`src/rtl/flare32_mem_arbiter_pkg.sv`:
```
// Shared types for the Flare32 memory arbiter: FSM states, grant owner and
// the read data returned on a timed-out access.
package pkg_mem_arb;

   typedef enum bit [7:0] {
      StIdle = 8'd0,
      StBusy = 8'd1,
      StResp = 8'd2
   } State;

   typedef enum bit {
      GrantFetch = 1'b0,
      GrantData  = 1'b1
   } Grant;

   localparam int unsigned TIMEOUT_RDATA = 32'd0;

endpackage

```
`src/rtl/flare32_mem_arbiter.sv`:
```
// Two-port (fetch / load-store) arbiter in front of one single-ported memory
// bus, alternating on contention and aborting accesses that stall too long.
module flare32_mem_arbiter
   import pkg_mem_arb::*;
#(
   parameter int ADDR_WIDTH = 32,
   parameter int DATA_WIDTH = 32,
   parameter int MAX_WAIT   = 15
) (
   input  logic                  __clk,
   input  logic                  __rst_n,
   input  logic                  if_req,
   input  logic [ADDR_WIDTH-1:0] if_addr,
   output logic                  if_ack,
   output logic [DATA_WIDTH-1:0] if_rdata,
   input  logic                  dt_req,
   input  logic                  dt_we,
   input  logic [ADDR_WIDTH-1:0] dt_addr,
   input  logic [DATA_WIDTH-1:0] dt_wdata,
   output logic                  dt_ack,
   output logic [DATA_WIDTH-1:0] dt_rdata,
   output logic                  mem_req,
   output logic                  mem_we,
   output logic [ADDR_WIDTH-1:0] mem_addr,
   output logic [DATA_WIDTH-1:0] mem_wdata,
   input  logic                  mem_ack,
   input  logic [DATA_WIDTH-1:0] mem_rdata,
   output logic                  bus_err
);

   localparam int CW = $clog2(MAX_WAIT + 1);
   localparam logic [CW-1:0]         WAIT_LIMIT = CW'(MAX_WAIT);
   localparam logic [CW-1:0]         WAIT_ONE   = CW'(1);
   localparam logic [CW-1:0]         WAIT_ZERO  = {CW{1'b0}};
   localparam logic [DATA_WIDTH-1:0] DATA_ZERO  = {DATA_WIDTH{1'b0}};
   localparam logic [ADDR_WIDTH-1:0] ADDR_ZERO  = {ADDR_WIDTH{1'b0}};
   localparam logic [DATA_WIDTH-1:0] TO_RDATA   = DATA_WIDTH'(TIMEOUT_RDATA);

   State                  state_r,      state_s;
   Grant                  last_grant_r, last_grant_s;
   Grant                  cur_grant_r,  cur_grant_s;
   logic [CW-1:0]         wait_cnt_r,   wait_cnt_s;
   logic                  mem_req_r,    mem_req_s;
   logic                  mem_we_r,     mem_we_s;
   logic [ADDR_WIDTH-1:0] mem_addr_r,   mem_addr_s;
   logic [DATA_WIDTH-1:0] mem_wdata_r,  mem_wdata_s;
   logic                  if_ack_r,     if_ack_s;
   logic [DATA_WIDTH-1:0] if_rdata_r,   if_rdata_s;
   logic                  dt_ack_r,     dt_ack_s;
   logic [DATA_WIDTH-1:0] dt_rdata_r,   dt_rdata_s;
   logic                  bus_err_r,    bus_err_s;

   // Next-state and next-output logic; acks and bus_err default low so they pulse.
   always_comb begin
      state_s      = state_r;
      last_grant_s = last_grant_r;
      cur_grant_s  = cur_grant_r;
      wait_cnt_s   = wait_cnt_r;
      mem_req_s    = mem_req_r;
      mem_we_s     = mem_we_r;
      mem_addr_s   = mem_addr_r;
      mem_wdata_s  = mem_wdata_r;
      if_rdata_s   = if_rdata_r;
      dt_rdata_s   = dt_rdata_r;
      if_ack_s     = 1'b0;
      dt_ack_s     = 1'b0;
      bus_err_s    = 1'b0;

      case (state_r)
         StIdle: begin
            if (if_req || dt_req) begin
               // Fetch wins unless data also asks and fetch was served last.
               if (if_req && (!dt_req || (last_grant_r == GrantData))) begin
                  cur_grant_s  = GrantFetch;
                  last_grant_s = GrantFetch;
                  mem_we_s     = 1'b0;
                  mem_addr_s   = if_addr;
                  mem_wdata_s  = DATA_ZERO;
               end else begin
                  cur_grant_s  = GrantData;
                  last_grant_s = GrantData;
                  mem_we_s     = dt_we;
                  mem_addr_s   = dt_addr;
                  mem_wdata_s  = dt_wdata;
               end
               mem_req_s  = 1'b1;
               wait_cnt_s = WAIT_ZERO;
               state_s    = StBusy;
            end else begin
               state_s = StIdle;
            end
         end
         StBusy: begin
            if (mem_ack) begin
               mem_req_s = 1'b0;
               state_s   = StResp;
               if (cur_grant_r == GrantFetch) begin
                  if_ack_s   = 1'b1;
                  if_rdata_s = mem_rdata;
               end else begin
                  dt_ack_s   = 1'b1;
                  dt_rdata_s = mem_we_r ? DATA_ZERO : mem_rdata;
               end
            end else if (wait_cnt_r == WAIT_LIMIT) begin
               mem_req_s = 1'b0;
               bus_err_s = 1'b1;
               state_s   = StResp;
               if (cur_grant_r == GrantFetch) begin
                  if_ack_s   = 1'b1;
                  if_rdata_s = TO_RDATA;
               end else begin
                  dt_ack_s   = 1'b1;
                  dt_rdata_s = TO_RDATA;
               end
            end else begin
               wait_cnt_s = wait_cnt_r + WAIT_ONE;
            end
         end
         StResp: begin
            state_s = StIdle;
         end
         default: begin
            state_s   = StIdle;
            mem_req_s = 1'b0;
         end
      endcase
   end

   // State and output registers with synchronous active-low reset.
   always_ff @(posedge __clk) begin
      if (!__rst_n) begin
         state_r      <= StIdle;
         last_grant_r <= GrantData;
         cur_grant_r  <= GrantFetch;
         wait_cnt_r   <= WAIT_ZERO;
         mem_req_r    <= 1'b0;
         mem_we_r     <= 1'b0;
         mem_addr_r   <= ADDR_ZERO;
         mem_wdata_r  <= DATA_ZERO;
         if_ack_r     <= 1'b0;
         if_rdata_r   <= DATA_ZERO;
         dt_ack_r     <= 1'b0;
         dt_rdata_r   <= DATA_ZERO;
         bus_err_r    <= 1'b0;
      end else begin
         state_r      <= state_s;
         last_grant_r <= last_grant_s;
         cur_grant_r  <= cur_grant_s;
         wait_cnt_r   <= wait_cnt_s;
         mem_req_r    <= mem_req_s;
         mem_we_r     <= mem_we_s;
         mem_addr_r   <= mem_addr_s;
         mem_wdata_r  <= mem_wdata_s;
         if_ack_r     <= if_ack_s;
         if_rdata_r   <= if_rdata_s;
         dt_ack_r     <= dt_ack_s;
         dt_rdata_r   <= dt_rdata_s;
         bus_err_r    <= bus_err_s;
      end
   end

   assign mem_req   = mem_req_r;
   assign mem_we    = mem_we_r;
   assign mem_addr  = mem_addr_r;
   assign mem_wdata = mem_wdata_r;
   assign if_ack    = if_ack_r;
   assign if_rdata  = if_rdata_r;
   assign dt_ack    = dt_ack_r;
   assign dt_rdata  = dt_rdata_r;
   assign bus_err   = bus_err_r;

endmodule

```
`config.mk`:
```
export PLATFORM = ihp-sg13g2
export DESIGN_NAME = flare32_mem_arbiter
export DESIGN_NICKNAME = d
export VERILOG_FILES = /design/src/rtl/flare32_mem_arbiter_pkg.sv /design/src/rtl/flare32_mem_arbiter.sv
export SDC_FILE = /design/constraint.sdc
export NUM_CORES = 1
export LEC_CHECK = 0
export BUFFER_PORTS_ARGS = -buffer_cell sg13g2_buf_2
export CAP_MARGIN = 20
export CORE_MARGIN = 35
export CORE_UTILIZATION = 30
export CTS_BUF_LIST = sg13g2_buf_4
export CTS_CLUSTER_DIAMETER = 50
export DETAILED_ROUTE_END_ITERATION = 8
export GPL_TIMING_DRIVEN = 0
export PLACE_DENSITY = 0.49
export SYNTH_ARGS = -nofsm -noshare
export SYNTH_HDL_FRONTEND = slang
export SYNTH_SLANG_ARGS = --single-unit
```
`constraint.sdc`:
```
create_clock -name __clk -period 4.1 [get_ports __clk]
set_clock_uncertainty 0.2 [all_clocks]
set_input_delay 0 -clock __clk [delete_from_list [all_inputs] [get_ports __clk]]
set_output_delay 0 -clock __clk [all_outputs]
set_load 0.01 [all_outputs]
```
==> results of run 1 <==
[repair_timing]
item | in CTS | in global routing
hold buffers | 240 | 16
endpoints found under the hold margin | 141 | 14
endpoints found under the setup margin | 0 | 0
[power groups by stage]
stage                     combinational (mW)  sequential, mW  clock, mW
final                                  0.479            1.97      0.835
after global routing                   0.520            1.97      0.924
after CTS                              0.464            1.97      0.859
after detailed placement               0.310            1.99          0
after global placement                 0.297            1.99          0
after floorplan                        0.137            2.00          0
[logic make-up (layout without fill, tap and decap cells)]
kind of cell,Yosys count,after routing,synth area share [%]
other,1,141,0.0609
DFF,141,141,57.9
muxes,32,32,4.90
AOI/OAI and AO/OA,204,204,16.5
buffers and inverters,99,732,6.53
and+or+nand+nor,197,197,14.1
[cell usage after synthesis]
master         instances  area share [%]
a21o_1                33             3.5
a21oi_1               37             2.8
and2_1                69             5.2
buf_1                 43             2.6
buf_2                  7            0.53
buf_4                  2            0.24
buf_8                  6             1.2
dfrbpq_1             141              58
dlygate4sd2_1          1            0.12
inv_1                 40             1.8
mux2_1                30             4.6
mux2_2                 2            0.33
nand2_1               73             4.4
nand2b_1               3            0.23
nand3_1               35             2.7
nand3b_1               3            0.32
nand4_1                2            0.18
nor2_1                 4            0.24
nor3_1                 4            0.30
nor3_2                 1            0.14
nor4_1                 1           0.091
o21ai_1              134              10
or2_1                  1           0.076
or4_1                  1            0.12
tiehi                  1           0.061
[metal layers]
metal	track usage, %	routed length, um	vias up
Metal1	-	-	3764
Metal2	17.0	21800	3172
Metal3	11.8	18400	101
Metal4	0.233	819	0
Metal5	0	0	-
[worst paths after layout]
kind,cells after the start,end,from
min reg2reg,2,mem_wdata[31],mem_wdata[31]
min,5,mem_addr[17],dt_addr[17]
max reg2reg,9,mem_addr[5],last_grant_r
max,9,mem_addr[5],last_grant_r
[sequential cells by signal, summed over array words and instances, names as in the netlist, 2 cells and up]
| signal | count |
|---|---|
| dt_rdata | 32 |
| if_rdata | 32 |
| mem_wdata | 32 |
| wait_cnt_r | 4 |
| state_r | 2 |
| mem_addr | 32 |
[per-stage QoR]
stage	instance area (um^2)	setup WS, ns	std cells
3_3_place_gp	15300	2.45	1078
6_report	20700	1.87	1447
2_1_floorplan	12900	2.67	814
4_1_cts	20400	1.90	1431
5_1_grt	20700	1.75	1447
3_5_place_dp	15700	2.17	1129
[cell type report]
type | count | area [um^2] | share of cell area [%]
inverters | 40 | 218 | 1.05
tie cells | 141 | 1020 | 4.95
flip-flops and latches | 141 | 6910 | 33.4
clock buffers | 49 | 711 | 3.44
clock inverters | 13 | 70.8 | 0.342
repair buffers | 571 | 6950 | 33.6
multi-input cells | 433 | 4230 | 20.5
plain buffers | 59 | 561 | 2.71
[layout by cell type (no fill, tap or decap), types with 2 or more instances in the layout]
cell type / synthesis / routed
and2_1: 69 / 69
nor3_1: 4 / 4
nor2_1: 4 / 4
dfrbpq_1: 141 / 141
nand2b_1: 3 / 3
dlygate4sd3_1: 0 / 256
tiehi: 1 / 141
a21o_1: 33 / 33
buf_8: 6 / 6
o21ai_1: 134 / 134
inv_1: 40 / 53
mux2_1: 30 / 30
nand2_1: 73 / 73
nand4_1: 2 / 2
buf_1: 43 / 94
mux2_2: 2 / 2
a21oi_1: 37 / 37
buf_2: 7 / 271
nand3_1: 35 / 35
buf_4: 2 / 51
nand3b_1: 3 / 3
[worst register-to-register path, delay by kind of cell, from the launching register on]
| kind | cells | stage delay [ns] |
|---|---|---|
| simple gates | 2 | 0.27 |
| buf+inv | 5 | 1.27 |
| compound gates | 2 | 0.19 |
| flops | 1 | 0.20 |
==> metrics.md, run 1 <==
| Metric | Value |
|---|---|
| CTS tree | done |
| Crit path buffers/inverters | 5 |
| CP Data Arrival Time | approximately 2.3 ns |
| Hold/Removal Path Class | in2reg |
| Setup Viol. Count Final | 0 |
| Number of global-route vias before repair | 7680 |
| Clk root buf | buf_4 |
| Clock power frac | 25.5% |
| Die Span Y | 269 um |
| First-iteration detailed-routing DRC count | 290 |
| Critical Path End Type | register |
| Max-fanout violation count | 1 |
| Switching share of power | 18.6% |
| Post-route DRC violation count | 0 |
| Avg Synthesized Cell Area | about 18 um^2 |
| GRT Total Usage | 7.15% |
| Most frequent CP cell | buf_1 |
| Final Hold Vio Count | 0 |
| Die Span X | 269 um |
| DR pass1 iterations | 4 |
| TritonCTS Sinks | ~140 |
| Post-synthesis sequential area ratio | 57.9% |
| Yosys reg bits | 141 |
| Worst path top cell family by delay | buffers and inverters |
| N_diodes | 0 |
| Internal | 2.67 mW |
| Crit Path Class | reg2reg |
| Switch Pwr | between 0.6 and 0.7 mW |
| Largest net degree at the start of global routing | 17 |
| RSZ-0062 raised after global routing | no |
| Clock-pin slew on the worst setup and hold paths | 0.04 ns |
| Global-route wire length before repair | 58000 um |
| Total Power | about 3.3 mW |
| Setup TNS | 0 ns |
| Synthesized area | about 12000 um^2 |
| Worst EP required | 4.17 ns |
| Hold slack | 0.0403 ns |
| Layout net count | 1570 |
| Worst slew pin tran | about 0.37 ns |
| Post-CTS resize count | 0 |
| Cell variety after synth | 25 |
| Max Slew Vio Count | 0 |
| Num CTS Buffers | 49 |
| Clock Latency Late Sink | 0.38 ns |
| Via/cell ratio | approximately 4.9 |
| Peak supply drop | 0.00315 V |
| Failing checks | max-fanout violations |
| Routed Wire Length | 41000 um |
| Die ar. | 72600 um^2 |
| Share of cells above drive strength 1 | 22.9% |
| Reg power frac | 59.9% |
| RePlAce Congestion | 0.571 |
| Post-Syn Instances | 674 |
| Slowest CP cell | dlygate4sd3_1 |
| Worst R2R Setup Slack | ~1.9 ns |
| Vias | 7037 |
| H-tree levels | 5 |
| Combinational power share | 14.6% |
| Status | finished with violations |
| Post-DP HPWL | 30600 um |
| Starting Density | around 30% |
| Tmin final | 2.23 ns |
| Final core occ | 52.8% |
| Per-cell routed wire length | 28.3 um |
| CP Launch Type | register |
| Synth Warn # | 1 |
| Max incr delay on CP | 0.40 ns |
| Antenna violations before repair | 0 |
| Post-CTS setup buffers | 0 |
| Post-route ant nets | 0 |
| Max Cap Viol | 0 |
| Crit-path max FO | 8 |
| Row count | 52 |
| Area grow syn2layout | 73.3% |
| Clock Tree Buf Depth | 3 |
| Core Region | 39200 um^2 |
| Max Freq | between 400 and 500 MHz |
| Tap Count | 0 |
| PwrDens | around 160 nW/um^2 |
| I/O Pins | approximately 270 |
| Rel. slew slack | 85.1% |
| Fin crit share | 54.4% |
| Lkg Pwr | between 1000 and 1500 nW |
| Fill cells | ~2300 |
| Residual overflow from global routing | 0 |
| IO Port Bufs | 264 |
| Crit path cell chain | nand2b_1 -> buf_1 -> nand2_1 -> buf_1 -> buf_1 -> o21ai_1 -> dlygate4sd3_1 -> a21oi_1 -> dlygate4sd3_1 |
No activity file was read; power rests on OpenSTA's default activity.
==> inputs of run 2 (changes only) <==
clock period = 2.2 ns   (was 4.1 ns; I/O delays follow)
==> metrics.md, run 2 (synthesis results as in run 1) <==
| Metric | Value |
|---|---|
| Status | finished with violations |
| Failing checks | max-fanout violations |
| Worst R2R Setup Slack | 0.15 ns |
| Lkg Pwr | 1310 nW |
| Antenna violations before repair | 0 |
| Clk root buf | buf_4 |
| DR WL Metal4 | 651 um |
| TritonCTS Sinks | 141 |
| PwrDens | between 200 and 300 nW/um^2 |
| WL Metal3 | 18500 um |
| Clock-pin slew on the worst setup and hold paths | roughly 0.040 ns |
| Worst EP required | 2.26 ns |
| Min-delay src | dt_addr[11] |
| Crit Path Class | in2reg |
| Slowest CP cell | dlygate4sd3_1 |
| First-iteration detailed-routing DRC count | 279 |
| Metal2 wire length | 21900 um |
| Dpl cells | 1129 |
| Per-cell routed wire length | 28.4 um |
| R2r startpoint | last_grant_r |
| Global-route wire length before repair | 58000 um |
| Worst R2R End | mem_addr[8] |
| CP Launch Type | primary input |
| Number of global-route vias before repair | 7677 |
| DR pass1 iterations | 4 |
| IO Port Bufs | 264 |
| Via/cell ratio | just under 5 |
| I/O Pins | between 200 and 300 |
| Die Span Y | approximately 270 um |
| Final non-filler cell total | around 1400 |
| Tmin final | 2.07 ns |
| Max Cap Viol | 0 |
| CTS tree | done |
| Hold path cells | 5 |
| Post-route ant nets | 0 |
| Post-route DRC violation count | 0 |
| Die ar. | 72600 um^2 |
| Register-to-Register Path Depth | 8 |
| Pre-CTS WS | 0.274 ns |
| Max incr delay on CP | 0.38 ns |
| Hold Path End | mem_addr[11] |
| Starting Density | 30.5% |
| Residual overflow from global routing | 0 |
| Most frequent cells in the layout | 275 x buf_2, 255 x dlygate4sd3_1, 141 x dfrbpq_1, 141 x tiehi, 134 x o21ai_1 |
| Setup Viol. Count Final | 0 |
| Fin crit share | 93.9% |
| Routed Wire Length | 41100 um |
| RePlAce Congestion | 0.571 |
| Crit path cell chain | dlygate4sd3_1 -> buf_2 -> buf_1 -> or2_1 -> a21oi_1 -> dlygate4sd3_1 -> buf_1 -> buf_1 -> buf_2 -> nand2_1 -> o21ai_1 -> dlygate4sd3_1 |
| Clock Latency Late Sink | 0.38 ns |
| Worst Slack Setup Final | between 0.1 and 0.15 ns |
| CP Data Arrival Time | 2.13 ns |
| H-tree levels | 5 |
| Peak supply drop | 0.00521 V |
| Num CTS Buffers | 49 |
| Critical Path End Type | register |
| Setup TNS | 0 ns |
| Post-DP HPWL | 30600 um |
| Max Freq | a little under 500 MHz |
| Share of cells above drive strength 1 | 23.4% |
| Rel. slew slack | 85.0% |
| Die Span X | 269 um |
| Max-fanout violation count | 1 |
| Final Hold Vio Count | 0 |
| RSZ-0062 raised after global routing | no |
| Max Slew Vio Count | 0 |
| Hold/Removal Path Class | in2reg |
| Vias | 7084 |
| Area grow syn2layout | 73.4% |
| Tap Count | 0 |
| Row count | 52 |
| GRT Total Usage | under 10% |
| Worst slew pin tran | ~0.38 ns |
| Core Region | 39200 um^2 |
| Clock Tree Buf Depth | 3 |
| Most common cell after layout, fill and taps aside | buf_2 |
| Layout net count | 1570 |
| Largest net degree at the start of global routing | 17 |
| N_diodes | 0 |
| Crit-path max FO | 8 |
run 2: what timing repair did:
action / 4_1_cts / 5_1_grt
setup buffers: 0 / 2
endpoints found under the setup margin: 0 / 19
hold buffers: 239 / 16
resized for setup: 0 / 7
hold endpoints to repair: 141 / 14
run 2: power breakdown:
part	switching, mW	internal (mW)	total, mW
Clock	0.722	0.831	1.55
Sequential	0.0450	3.62	3.67
Combinational	0.370	0.521	0.892
Total	1.14	4.97	6.11
run 2: worst max-delay path, delay by kind of cell:
kind	cells	cell delay (ns)
AOI/OAI and AO/OA	2	0.11
buffers and inverters	8	1.81
and+or+nand+nor	2	0.21
run 2: stage by stage:
step | power [mW] | hold WS (ns) | utilization (%) | instance area (um^2)
final | 6.11 | 0.0374 | 52.8 | 20700
after CTS | 6.13 | -0.333 | 52.1 | 20400
after global placement | 4.26 | -0.0262 | 39.2 | 15300
after detailed placement | 4.28 | -0.0278 | 40.1 | 15700
after global routing | 6.36 | 0.00196 | 52.8 | 20700
after floorplan | 3.98 | -0.101 | - | 12900
run 2: final cells by class:
type                       instances  area (um^2)
buffer                            58          553
clock buffer                      49          711
clock inverter                    13         70.8
fill                            2272        18500
inverter                          40          218
multi-input combinational        433         4240
sequential                       141         6910
tie                              141         1020
timing repair buffer             572         6950
run 2: worst max path at each step:
| stage | from | slack (ns) | endpoint |
|---|---|---|---|
| floorplan | wait_cnt_r[0] | 0.77 | if_rdata[30] |
| global placement | wait_cnt_r[0] | 0.55 | if_rdata[22] |
| detailed placement | wait_cnt_r[2] | 0.27 | if_rdata[23] |
| CTS | last_grant_r | 0.008 | mem_addr[5] |
| global route | if_req | 0.007 | mem_wdata[22] |
| finish | if_req | 0.13 | mem_wdata[22] |
run 2: metal layers:
metal   vias to the layer above  part of all wire (%)  track usage [%]
Metal5                        -                0.0024                0
Metal3                      100                    45             11.8
Metal2                     3220                    53             17.1
Metal4                        2                   1.6            0.233
Metal1                     3762                     -                -
==> inputs of run 3 (changes only) <==
ABC_AREA = 1   (was unset)
PLACE_DENSITY = 0.5   (was 0.49)
==> metrics.md, run 3 <==
| Metric | Value |
|---|---|
| Synth area leader | dfrbpq_1 |
| Tap Count | 0 |
| Global-route wire length before repair | 65200 um |
| Max Slew Vio Count | 0 |
| Die Span X | 274 um |
| Crit-path max FO | 8 |
| Most frequent cells in the layout | 289 x buf_2, 246 x dlygate4sd3_1, 176 x nand2_1 |
| WL Metal3 | 20300 um |
| Clock Latency Late Sink | 0.39 ns |
| Per-cell routed wire length | between 20 and 30 um |
| Seq. cell area | 6910 um^2 |
| CTS tree | done |
| Area share of the largest cell type after synthesis | 55.5% |
| Worst slew pin tran | 0.264 ns |
| Peak supply drop | 0.00742 V |
| Yosys reg bits | 141 |
| Post-DP HPWL | 34000 um |
| Post-route ant nets | 0 |
| Vias | ~8000 |
| Worst Slack Setup Final | 0.158 ns |
| Routed Wire Length | approximately 45000 um |
| Metal2 wire length | about 23000 um |
| Post-synthesis sequential area ratio | 55.5% |
| Pre-CTS WS | 0.474 ns |
| TritonCTS Sinks | 141 |
| Die Span Y | 274 um |
| Cell variety after synth | 19 |
| Setup TNS | 0 ns |
| Fin crit share | 92.8% |
| Setup Viol. Count Final | 0 |
| PwrDens | ~300 nW/um^2 |
| N_diodes | 0 |
| Avg Synthesized Cell Area | around 15 um^2 |
| Status | finished with violations |
| Most common cell in the netlist | nand2_1 |
| Num CTS Buffers | 49 |
| Synth Warn # | 1 |
| Die ar. | 74900 um^2 |
| Lkg Pwr | 1380 nW |
| Residual overflow from global routing | 0 |
| RSZ-0062 raised after global routing | no |
| Max Freq | 490 MHz |
| GRT Total Usage | 7.76% |
| Total Power | 6.33 mW |
| Critical Path End Type | register |
| Post-CTS setup buffers | 0 |
| Tmin final | approximately 2.0 ns |
| CP Launch Type | register |
| Fill cells | 2372 |
| Area grow syn2layout | 69.5% |
| First-iteration detailed-routing DRC count | 440 |
| Most common cell after layout, fill and taps aside | buf_2 |
| Post-route DRC violation count | 0 |
| Synthesized area | about 12000 um^2 |
| Row count | 53 |
| Largest net degree at the start of global routing | 17 |
| Share of cells above drive strength 1 | 22.3% |
| IO Port Bufs | 264 |
| Post-synth top cells | 176 x nand2_1, 154 x nor2_1, 141 x dfrbpq_1 |
| Max-fanout violation count | 1 |
| DR pass1 iterations | 5 |
| Multi-input gate area | 4590 um^2 |
| Clock Tree Buf Depth | 3 |
| Post-Syn Instances | just over 800 |
| Number of global-route vias before repair | 8477 |
| Final Hold Vio Count | 0 |
| I/O Pins | 267 |
| Top routing layer used | Metal4 |
| H-tree levels | 5 |
| Max Cap Viol | 0 |
| Antenna violations before repair | 0 |
| DR WL Metal4 | 1470 um |
| CP Data Arrival Time | 2.11 ns |
| Clk root buf | buf_4 |
| Main synth FF type | dfrbpq_1 |
| Clock-pin slew on the worst setup and hold paths | about 0.04 ns |
| Crit Path Class | reg2reg |
| Hold/Removal Path Class | in2reg |
| RePlAce Congestion | ~0.56 |
| Largest cells by area after synthesis | dfrbpq_1 55%, nand2_1 10%, nor2_1 9.0%, o21ai_1 7.4%, nand4_1 5.1% |
| Failing checks | max-fanout violations |
| Via/cell ratio | 5.04 |
| Worst EP required | 2.27 ns |
| Layout net count | 1716 |
| Starting Density | 30.5% |
| Rel. slew slack | 89.5% |
| Core Region | 40800 um^2 |
==> run 3: changes by cell type after synthesis, moves of 11 or more <==
cell     previous run  this run
nor2_1              4       154
nand2_1            73       176
and2_1             69         1
nand4_1             2        58
a21o_1             33         0
o21ai_1           134       102
a21oi_1            37         7
mux2_1             30         0
buf_2               7        24
inv_1              40        51
==> run 3: routing by layer <==
layer / vias to the layer above / track usage [%]
Metal1: 4160 / -
Metal3: 208 / 12.6
Metal5: - / 0
Metal4: 0 / 0.219
Metal2: 3660 / 18.9
==> run 3: power by group <==
| group | internal [mW] | switching, mW | total, mW |
|---|---|---|---|
| logic | 0.555 | 0.495 | 1.05 |
| clock network | 0.831 | 0.720 | 1.55 |
| registers | 3.67 | 0.0529 | 3.72 |
==> run 3: final timing paths <==
check / end / from / slack (ns) / cells after the start
max: dt_rdata[15] / state_r[0] / 0.16 / 10
min reg2reg: mem_wdata[29] / mem_wdata[29] / 0.09 / 2
min: mem_addr[26] / dt_addr[26] / 0.05 / 4
max reg2reg: dt_rdata[15] / state_r[0] / 0.16 / 10
==> run 3: repair_timing <==
item,CTS,global route
gates resized for setup,0,1
hold buffers,246,0
endpoints found under the setup margin,0,21
hold endpoints to repair,137,0
==> run 3: kinds of logic (layout without fill, tap and decap cells) <==
kind of cell / Yosys count / in the layout / synth area share (%)
flops: 141 / 141 / 55.5
simple gates: 449 / 449 / 28.9
buf+inv: 120 / 753 / 7.58
compound gates: 109 / 109 / 7.94
other cells: 1 / 141 / 0.0583
==> run 3: critical path, cell delays in order (launching register included) <==
cell and delay [ns]:
dfrbpq_1 0.19, nor2b_1 0.11, buf_2 0.11, buf_1 0.20
nand2_2 0.11, nor2_2 0.18, buf_8 0.13, buf_1 0.19
nand2_2 0.07, nor2b_1 0.08, dlygate4sd3_1 0.37
==> run 3: layout make-up <==
cell class / instances / share of cell area, %
Buffer: 69 / 3.16
Clock buffer: 49 / 3.37
Inverter: 51 / 1.32
Sequential cell: 141 / 32.7
Tie cell: 141 / 4.85
Clock inverter: 13 / 0.335
Timing Repair Buffer: 571 / 32.5
Multi-Input combinational cell: 558 / 21.7
==> run 3: metrics by stage <==
stage | std cells | cell area, um^2 | utilization, % | hold slack, ns
floorplan | 960 | 13500 | - | -0.0969
global placement | 1224 | 15900 | 38.9 | -0.0249
detailed placement | 1285 | 16300 | 40.0 | -0.0246
CTS | 1593 | 21100 | 51.7 | 0.00566
global route | 1593 | 21100 | 51.8 | 0.0173
finish | 1593 | 21100 | 51.8 | 0.0470
